===== config.mk =====
export PLATFORM = asap7
export DESIGN_NAME = poly_reduce_ctrl
export DESIGN_NICKNAME = d
export VERILOG_FILES = /design/src/rtl/poly_reduce_ctrl.sv
export SDC_FILE = /design/constraint.sdc
export NUM_CORES = 1
export LEC_CHECK = 0
export BUFFER_PORTS_ARGS = -buffer_cell BUFx2_ASAP7_75t_R
export CAP_MARGIN = 20
export CORE_ASPECT_RATIO = 1.5
export CORE_UTILIZATION = 46
export CORNER = WC
export CTS_CLUSTER_SIZE = 28
export DETAILED_ROUTE_END_ITERATION = 7
export PLACE_DENSITY = 0.81
export SYNTH_ARGS = -nofsm -noshare
export SYNTH_HDL_FRONTEND = slang
export SYNTH_SLANG_ARGS = --single-unit

===== constraint.sdc =====
# times in ps, capacitances in fF
create_clock -name clk -period 380 [get_ports clk]
set_input_delay 76 -clock clk [delete_from_list [all_inputs] [get_ports clk]]
set_output_delay 76 -clock clk [all_outputs]
set_load 0.5 [all_outputs]

===== src/rtl/poly_reduce_ctrl.sv =====
// poly_reduce_ctrl: walks all N coefficients of a polynomial out of RAM, through the
// single-cycle Barrett reducer and back into the same addresses. The three stages
// (read issue, reducer load, write-back) are tracked by two valid bits plus address
// copies. The pipeline never stalls; hold only inserts bubbles at the read stage.
module poly_reduce_ctrl #(
    parameter int N  = 256,
    parameter int AW = 8,
    parameter int DW = 16
) (
    input  logic          clk,
    input  logic          rst_n,
    input  logic          start,
    input  logic          hold,
    input  logic          abort,
    output logic          busy,
    output logic          done,
    output logic          rd_en,
    output logic [AW-1:0] rd_addr,
    input  logic [DW-1:0] rd_data,
    output logic          red_set,
    output logic [DW-1:0] red_a,
    input  logic [DW-1:0] red_t,
    output logic          wr_en,
    output logic [AW-1:0] wr_addr,
    output logic [DW-1:0] wr_data
);

    typedef enum logic [1:0] {
        IDLE  = 2'd0,
        RUN   = 2'd1,
        DRAIN = 2'd2,
        FIN   = 2'd3
    } state_t;

    state_t        state_q, state_d;
    // One extra bit so that reaching N (a wrap of the address bits) is visible.
    logic [AW:0]   issue_cnt_q, issue_cnt_d;
    logic          s1_valid_q, s1_valid_d;
    logic [AW-1:0] s1_addr_q, s1_addr_d;
    logic          s2_valid_q, s2_valid_d;
    logic [AW-1:0] s2_addr_q, s2_addr_d;
    logic          issue;
    logic          active;

    // Read issue happens in RUN whenever the read port is not lent out.
    always_comb begin
        active = (state_q == RUN) || (state_q == DRAIN);
        issue  = (state_q == RUN) && !hold;
    end

    // Next-state, counter and pipeline-advance logic.
    always_comb begin
        state_d     = state_q;
        issue_cnt_d = issue_cnt_q;
        s1_valid_d  = issue;
        s1_addr_d   = issue_cnt_q[AW-1:0];
        s2_valid_d  = s1_valid_q;
        s2_addr_d   = s1_addr_q;

        if (issue) begin
            issue_cnt_d = issue_cnt_q + 1'b1;
        end

        unique case (state_q)
            IDLE: begin
                if (start && !abort) begin
                    state_d     = RUN;
                    issue_cnt_d = '0;
                end
            end
            RUN: begin
                // Leave RUN on the edge that issues the last read, so DRAIN starts
                // with that read in stage1 and no idle RUN cycle is inserted.
                if (issue_cnt_d[AW]) begin
                    state_d = DRAIN;
                end
            end
            DRAIN: begin
                // stage1 can only empty here; once it is empty stage2 drains this cycle.
                if (!s1_valid_q) begin
                    state_d = FIN;
                end
            end
            FIN: begin
                state_d = IDLE;
            end
            default: begin
                state_d = IDLE;
            end
        endcase

        if (abort && active) begin
            state_d     = IDLE;
            issue_cnt_d = '0;
            s1_valid_d  = 1'b0;
            s2_valid_d  = 1'b0;
        end
    end

    // State, counter and pipeline registers.
    always_ff @(posedge clk or negedge rst_n) begin
        if (!rst_n) begin
            state_q     <= IDLE;
            issue_cnt_q <= '0;
            s1_valid_q  <= 1'b0;
            s1_addr_q   <= '0;
            s2_valid_q  <= 1'b0;
            s2_addr_q   <= '0;
        end else begin
            state_q     <= state_d;
            issue_cnt_q <= issue_cnt_d;
            s1_valid_q  <= s1_valid_d;
            s1_addr_q   <= s1_addr_d;
            s2_valid_q  <= s2_valid_d;
            s2_addr_q   <= s2_addr_d;
        end
    end

    // Output decode. Data buses are zeroed when their stage is empty.
    always_comb begin
        busy    = active;
        done    = (state_q == FIN);
        rd_en   = issue;
        rd_addr = issue_cnt_q[AW-1:0];
        red_set = s1_valid_q;
        red_a   = s1_valid_q ? rd_data : '0;
        // A write still in stage2 during the abort cycle is dropped, so an aborted
        // run leaves only the addresses whose write-back finished before the abort.
        wr_en   = s2_valid_q && !abort;
        wr_addr = s2_addr_q;
        wr_data = s2_valid_q ? red_t : '0;
    end

endmodule


# Word level (Yosys, flattened, before mapping)

Index checks and enable logic that the tools add are counted.

Add/subtract/negate cells: 1
Equality and inequality tests: 6
Mux-type cells: 13
Reductions and logical operators: 9

Operators by type and width:

| operator                                              | number |
|---|---|
| 2-to-1 mux 9 bit                                      | 4 |
| 2-to-1 mux 16 bit                                     | 2 |
| adder 9 x 1 -> 9 bit, second input constant           | 1 |
| 2-to-1 mux 2 bit                                      | 4 |
| case mux 2 bit (4 select lines)                       | 1 |
| equality test 2 bit, second input constant            | 2 |
| logical AND 1 bit                                     | 4 |
| inequality test 3 x 1 -> 1 bit, second input constant | 1 |
| inequality test 3 x 2 -> 1 bit, second input constant | 1 |
| inequality test 3 bit, second input constant          | 1 |
| AND reduction 3 bit                                   | 1 |
| equality test 2 x 1 -> 1 bit, second input constant   | 1 |
| logical NOT 1 bit                                     | 2 |
| logical NOT 2 bit                                     | 1 |
| 2-to-1 mux 1 bit                                      | 2 |
| logical OR 1 bit                                      | 1 |

Register bits: 29
Bits of input ports: 37
Output and inout bits: 53
Logic and storage cells: 35

# Logic depth before layout (Yosys ltp)

Gate-level depths: netlist (run 1).

Depth after elaboration: 6
Depth in mapped cells: 5
Depth with buffers taken out: 4

# Worst setup path after synthesis (run 1)

Ideal clock, no wire load.

Path kind: flip-flop to flip-flop
Start point: register issue_cnt_q[2]
End point: register state_q[1]
Data arrival time: 325.9 ps
Required time: 343.9 ps
Slack: 17.9 ps
Cell stages (with the launch flop): 6
Path buffers: 1
Clock period less this slack: 362.1 ps
Path through: DFFASRHQNx1 OR4x1 OR4x1 BUFx6f NOR2x1 AO221x1

Longest elaborated chain between the ends: 4

Ends and longest elaborated chain:

| element                                  | line | text |
|---|---|---|
| start: declaration                       | 37   | `logic [AW:0] issue_cnt_q, issue_cnt_d;` |
| start signal: assignment                 | 111  | `issue_cnt_q <= issue_cnt_d;` |
| adder 9 x 1 -> 9 bit                     | 61   | `issue_cnt_d = issue_cnt_q + 1'b1;` |
| 2-to-1 mux 9 bit                         | 60   | `if (issue) begin` |
| inequality test 3 x 1 -> 1 bit (no line) | -    |  |
| AND reduction 3 bit (no line)            | -    |  |
| end signal: assignment                   | 110  | `state_q <= state_d;` |
| end: declaration                         | 35   | `state_t state_q, state_d;` |

No other way between the ends.
A chain may end at the register's enable or synchronous reset.

# Worst setup path after layout (run 1)

Start point: register state_q[0]
End point: output rd_en

Longest elaborated chain between the ends: 2

Ends and longest elaborated chain:

| element                      | line | text |
|---|---|---|
| equality test 2 x 1 -> 1 bit | 48   | `issue = (state_q == RUN) && !hold;` |
| logical AND 1 bit            | 48   |  |
| end: declaration             | 17   | `output logic rd_en,` |

No other way between the ends.

==> results.toml, run 1 <==
[layout]
fin_area_um2 = 32.0
layout-drive-gt1-share_pct = 57.4
n_fill_cell = 251
layout_common_cells = "BUFx2, AND2x2, DFFASRHQNx1, TIEHIx1, INVx1"
stdcell_count = 344
multi_input_area_um2 = 7.99
fin_nets = 320
area_growth_pct = 50.3
final_common_cell = "BUFx2"
regArea_um2 = 11.0
num_antenna_cells = 0
fin_util_pct = 71.8

[setup_path]
crit_path_cell_trace = "BUFx3 > OR3x1 > INVx1 > BUFx3"
reg2reg_to = "issue_cnt_q[2]"
worst_path_most_repeated_cell = "BUFx3"
required_ps = 304
crit_fanout = 3
startpoint = "state_q[0]"
reg2reg_from = "state_q[1]"
crit_arrival_ps = 299
ff2ff_path_depth = 5
worstSetupPathType = "flip-flop to output port"
critPathCaptureType = "output port"
cp_slowest_cell = "DFFASRHQNx1"
r2r_setup_slack_ps = 13
max_stage_delay_ps = 100
critPathLaunchType = "flip-flop"

[pwr]
power_leakage_nw = 411
vdd_drop_max_mv = 3.41
combPwrFrac_pct = 22.7
pwr-share-clk_pct = 39.7
p_sw_w = 0.0000386
p_per_area_mw_per_mm2 = 4130
p_int_w = 0.0000933
pwr-share-seq_pct = 37.6
switching_share_pct = 29.2

[detailed_routing]
viasPerCell = 4.90
dr.pass1.iters = 2
vias = 1685
m3_length_um = 215
m2_length_um = 148
drc = 0
drt_wl_total_um = 448
drtIter0Drc = 72
routedWlPerCell_um = 1.30
drt.antenna.violating_nets = 0
wl_m4_um = 42

[cts]
cts_buffers = 5
cts_root_buf = "BUFx2"
ctsHoldBuffers = 0
clock_path_buffers = 2
cts_tree = "built"
clk_latency_ps = 73
cts_num_sinks = 29
clkTransAtPathRegs_ps = 41
htree_num_levels = 2

[floorplanning]
std_cell_rows = 30
boundaryPins = 90
core_um2 = 44.6
initial_core_util_pct = 47.8
fp.dieH_um = 10.3
dieArea_um2 = 78.1
die_x_um = 7.56

[placement]
dp_cells = 325
io_buffers = 89
placed_area_um2 = 30.2
dp_hpwl_um = 369
gp_congestion = 0.525

[sta]
max-slew-margin-rel_pct = 41.8
slew_viol_final = 0
fmax_ghz = 2.67
fin_setup_tns_ps = 0
rsz0062_at_grt = "true"
worst_hold_slack_ps = 27.1
skew_ps = 6.56
finalWorstPathRequiredPeriod_ps = 375
hold_viol = 0
setup_viol = 0
fin_crit_sh_pct = 98.6
worst_pin_slew_ps = 186

[synthesis]
synthTopCellsByArea = "DFFASRHQNx1, AND2x2, INVx1, BUFx2, AND3x1"
syn_avg_cell_area_um2 = 0.138
netlist.area_leader.share_pct = 51.6
yosysTopAreaCell = "DFFASRHQNx1"
synth_seq_cells = 29
netlist_area_um2 = 21.3
netlist_instances = 155
yosysSeqAreaShare_pct = 51.6
synth_warnings = 1
synth_cell_types = 22

[global_routing]
grt_usage_pct = 6.99
grt_overflow = 0
grt_pass1_vias = 1585
grt_max_degree = 30
grt_pass1_wl_um = 715

[status]
status = "complete, no violations"

[run]
maxCapViolations = 0

[hold_path]
hold_path_class = "primary input to asynchronous set/reset pin"
## registers in the layout (all words and copies together) (netlist names)
signal       flops
red_set          1
issue_cnt_q      9
wr_addr          8
s2_valid_q       1
s1_addr_q        8
state_q          2
## power groups by stage
stage	clock network, W	logic (W)	registers (W)
floorplan	0	0.0000147	0.0000516
global placement	0	0.0000277	0.0000510
detailed placement	0	0.0000280	0.0000511
CTS	0.0000530	0.0000295	0.0000497
global route	0.0000554	0.0000319	0.0000499
finish	0.0000526	0.0000301	0.0000497
## synthesized netlist by cell type, drive strengths merged
library cell	count
AND2	36
AND3	9
AO21	2
AO221	2
AO31	1
AOI21	1
AOI22	1
BUF	12
DFFASRHQN	29
INV	31
NAND2	2
NOR2	5
NOR3	1
OA21	4
OAI21	2
OR2	2
OR3	8
OR4	3
TIEHI	1
XNOR2	2
XOR2	1
## per-stage QoR
stage          worst slack [ps]  power [W]
2_1_floorplan              17.9  0.0000662
6_report                   5.48   0.000132
3_3_place_gp               28.4  0.0000788
4_1_cts                    1.82   0.000132
3_5_place_dp               23.3  0.0000791
5_1_grt                   -3.57   0.000137
## metal layers
layer | vias up | share of wire (%) | GRT usage, %
M7 | - | 0 | 0
M6 | 0 | 0 | 0
M5 | 0 | 9.4 | 4.98
M4 | 51 | 9.4 | 2.84
M3 | 118 | 48 | 13.6
M2 | 826 | 33 | 13.0
M1 | 690 | - | -
## how the worst max path moves through the flow
| stage | end | depth (start not counted) |
|---|---|---|
| after floorplan | state_q[1] | 5 |
| after global placement | state_q[0] | 4 |
| after detailed placement | issue_cnt_q[8] | 4 |
| after CTS | rd_en | 4 |
| after global routing | rd_en | 4 |
| final | rd_en | 4 |
## layout make-up
class	instances	area share, %
Sequential cell	29	34.3
Timing Repair Buffer	104	24.1
Tap cell	60	5.46
Clock buffer	8	2.64
Inverter	31	4.46
Multi-Input combinational cell	82	24.9
Tie cell	29	3.96
Timing Repair inverter	1	0.182
## cells by family (layout without fill, tap and decap cells)
group,Yosys count,count (layout),share of synthesized area [%]
compound gates,13,13,7.52
xor+xnor,3,3,2.26
buf+inv,43,144,10.8
flops,29,29,51.6
other cells,1,29,0.205
simple gates,66,66,27.6
## critical path: cells and delay by family (launching register included)
kind / cells / cell delay [ps]
buf+inv: 3 / 79
flops: 1 / 100
simple gates: 1 / 47
## repair_timing
item	4_1_cts	5_1_grt
setup buffers	6	4
pin swaps	2	9
setup endpoints to repair	35	32
gates resized for setup	7	9
gates cloned	0	1
Note: power is estimated with default switching activity, not from simulation.
==> run 2: changes to the inputs <==
- ABC_AREA: not set -> 1
- CORE_UTILIZATION: 46 -> 50
- HOLD_SLACK_MARGIN: not set -> 2.0
- PLACE_DENSITY: 0.81 -> 0.86
- clock period: 380 -> 470 ps (I/O delays scaled with it)
==> run 2 against run 1 <==
Wire length fell by 2.2%. First-iteration DRC count fell by 68%. Sequential share of layout area rose by 0.47 points. Via count fell by 2.7%. Clock skew rose by 0.82 ps. Clock-buffer cell count fell by 2. Critical path type unchanged. Largest power group is now combinational logic.
==> results.toml, run 2 <==
[setup_path]
worst-path-buf-inv = 2
cp_top_family = "flip-flops"
crit_path_cell_trace = "NAND3x2 > INVx3 > BUFx2"
crit_arrival_ps = 348
cp_slowest_cell = "DFFASRHQNx1"
critPathCaptureType = "output port"
required_ps = 376
crit_fanout = 6
critPathLaunchType = "flip-flop"
worstSetupPathType = "flip-flop to output port"
max_stage_delay_ps = 139

[detailed_routing]
dr.pass1.iters = 3
routedWlPerCell_um = 1.26
drt.antenna.violating_nets = 0
viasPerCell = 4.71
vias = 1639
drc = 0
drt_wl_total_um = 438
drtIter0Drc = 23

[cts]
clkTransAtPathRegs_ps = 45
cts_tree = "built"
clk_latency_ps = 75
htree_num_levels = 2
cts_setup_buffers = 0
cts_buffers = 5
cts_num_sinks = 29
cts_root_buf = "BUFx2"
ctsHoldBuffers = 0
cts_resized = 0
clock_path_buffers = 2

[synthesis]
netlist.area_leader.share_pct = 49.5
post_synth_most_frequent_cells = "INVx1, DFFASRHQNx1, NOR2x1"
synth_cell_types = 25
ys.flop_type = "DFFASRHQNx1"
synthTopCellsByArea = "DFFASRHQNx1, INVx1, NOR2x1, AND2x2, NAND2x1"
netlist_area_um2 = 22.2
yosysSeqAreaShare_pct = 49.5
yosysTopAreaCell = "DFFASRHQNx1"
synth_warnings = 1
async_flop_share_pct = 100
syn_avg_cell_area_um2 = 0.127
netlist_instances = 175
synth_most_common_cell = "INVx1"
synth_seq_cells = 29

[layout]
fin_nets = 326
regMostFlops = "issue_cnt_q"
layout_common_cells = "BUFx2, INVx1, DFFASRHQNx1, TIEHIx1, NOR2x1"
largest_reg_flops = 9
area_growth_pct = 42.3
final_common_cell = "BUFx2"
layout-drive-gt1-share_pct = 45.9
stdcell_count = 348
num_antenna_cells = 0

[sta]
worst_pin_slew_ps = 188
fmax_ghz = 2.26
hold_viol = 0
fin_setup_tns_ps = 0
skew_ps = 7.38
slew_viol_final = 0
setup_viol = 0
fin_crit_sh_pct = 94.1
max-slew-margin-rel_pct = 41.4
rsz0062_at_grt = "false"
finalWorstPathRequiredPeriod_ps = 442
fin_ws_ps = 28.0

[global_routing]
grt_pass1_wl_um = 724
grt_pass1_vias = 1609
grt_usage_pct = 7.50
grt_max_degree = 30
grt_overflow = 0

[pwr]
power_leakage_nw = 366
vdd_drop_max_mv = 2.45
finalPower_w = 0.000161
p_per_area_mw_per_mm2 = 5090

[floorplanning]
fp.dieH_um = 10.2
core_um2 = 42.3
boundaryPins = 90
die_x_um = 7.44
dieArea_um2 = 75.7
std_cell_rows = 29
initial_core_util_pct = 52.6

[placement]
gp_congestion = 0.497
dp_cells = 340
pre_cts_slack_ps = 92.4
io_buffers = 89
dp_hpwl_um = 374

[status]
status = "complete, no violations"

[hold_path]
hold_path_class = "primary input to asynchronous set/reset pin"

[run]
maxCapViolations = 0
-- run 2: changes by cell type in the layout (fill, tap and decap cells not counted), sizes merged, moves of 3 or more --
cell   delta
INV      +23
NOR2     +19
AND2     -13
BUF      -16
OR3       -8
NAND2     +9
AND3      -3
-- run 2: final timing paths --
| check | start | to | slack [ps] | cells after the start |
|---|---|---|---|---|
| worst max-delay path | state_q[1] | rd_en | 28 | 3 |
| worst min-delay path | rst_n | issue_cnt_q[2] | 42 | 1 |
| worst max register to register | state_q[1] | issue_cnt_q[4] | 87 | 6 |
| worst min register to register | s1_addr_q[6] | wr_addr[6] | 60 | 1 |
| max in group asynchronous | rst_n | wr_addr[0] | 378 | 1 |
| min in group clk | abort | red_set | 45 | 2 |
-- run 2: power by group --
group	internal (W)	switching (W)	total (W)
registers	0.0000484	0.00000688	0.0000553
clock network	0.0000168	0.0000202	0.0000371
logic	0.0000329	0.0000351	0.0000683
total	0.0000981	0.0000623	0.000161
-- run 2: cell families (layout without fill, tap and decap cells) --
kind of cell           after synthesis  in the layout  share of synthesized area [%]
XOR/XNOR                             2              2                           1.44
other                                1             29                          0.197
buffers and inverters               64            151                           14.4
AND/OR/NAND/NOR                     68             68                           28.9
AO/OA/AOI/OAI                       11             11                           5.51
flip-flops                          29             29                           49.5
-- run 2: layout make-up --
class                   count  area (um^2)
clock buffers               6        0.569
clock inverters             2        0.146
fillers                   230         10.7
inverters                  53         2.41
multi-input cells          81         7.98
flip-flops and latches     29         11.0
well taps                  58         1.69
tie cells                  29         1.27
repair buffers             90         6.56
-- run 2: through the flow --
step | utilization [%] | hold WS, ps | instance area [um^2]
6_report | 74.8 | 42.0 | 31.6
5_1_grt | 74.8 | 42.0 | 31.6
4_1_cts | 74.8 | 43.7 | 31.6
3_5_place_dp | 73.1 | 67.6 | 30.9
3_3_place_gp | 73.1 | 67.3 | 30.9
2_1_floorplan | - | 65.8 | 23.4
-- run 2: worst reg2reg max path, stage delays in order (launching register included) --
cell and delay (ps):
DFFASRHQNx1 139, XOR2x2 68, NAND2x2 27, OAI21x1 36, INVx4 26, AND2x4 32, OA21x2 30
-- run 2: routing by layer --
layer | routed length (um) | up-vias | GRT usage [%]
M1 | - | 679 | -
M2 | 146 | 803 | 15.0
M5 | 38 | 0 | 4.01
M6 | 0 | 0 | 0
M7 | 0 | - | 0
M3 | 197 | 121 | 14.3
M4 | 55 | 36 | 3.67
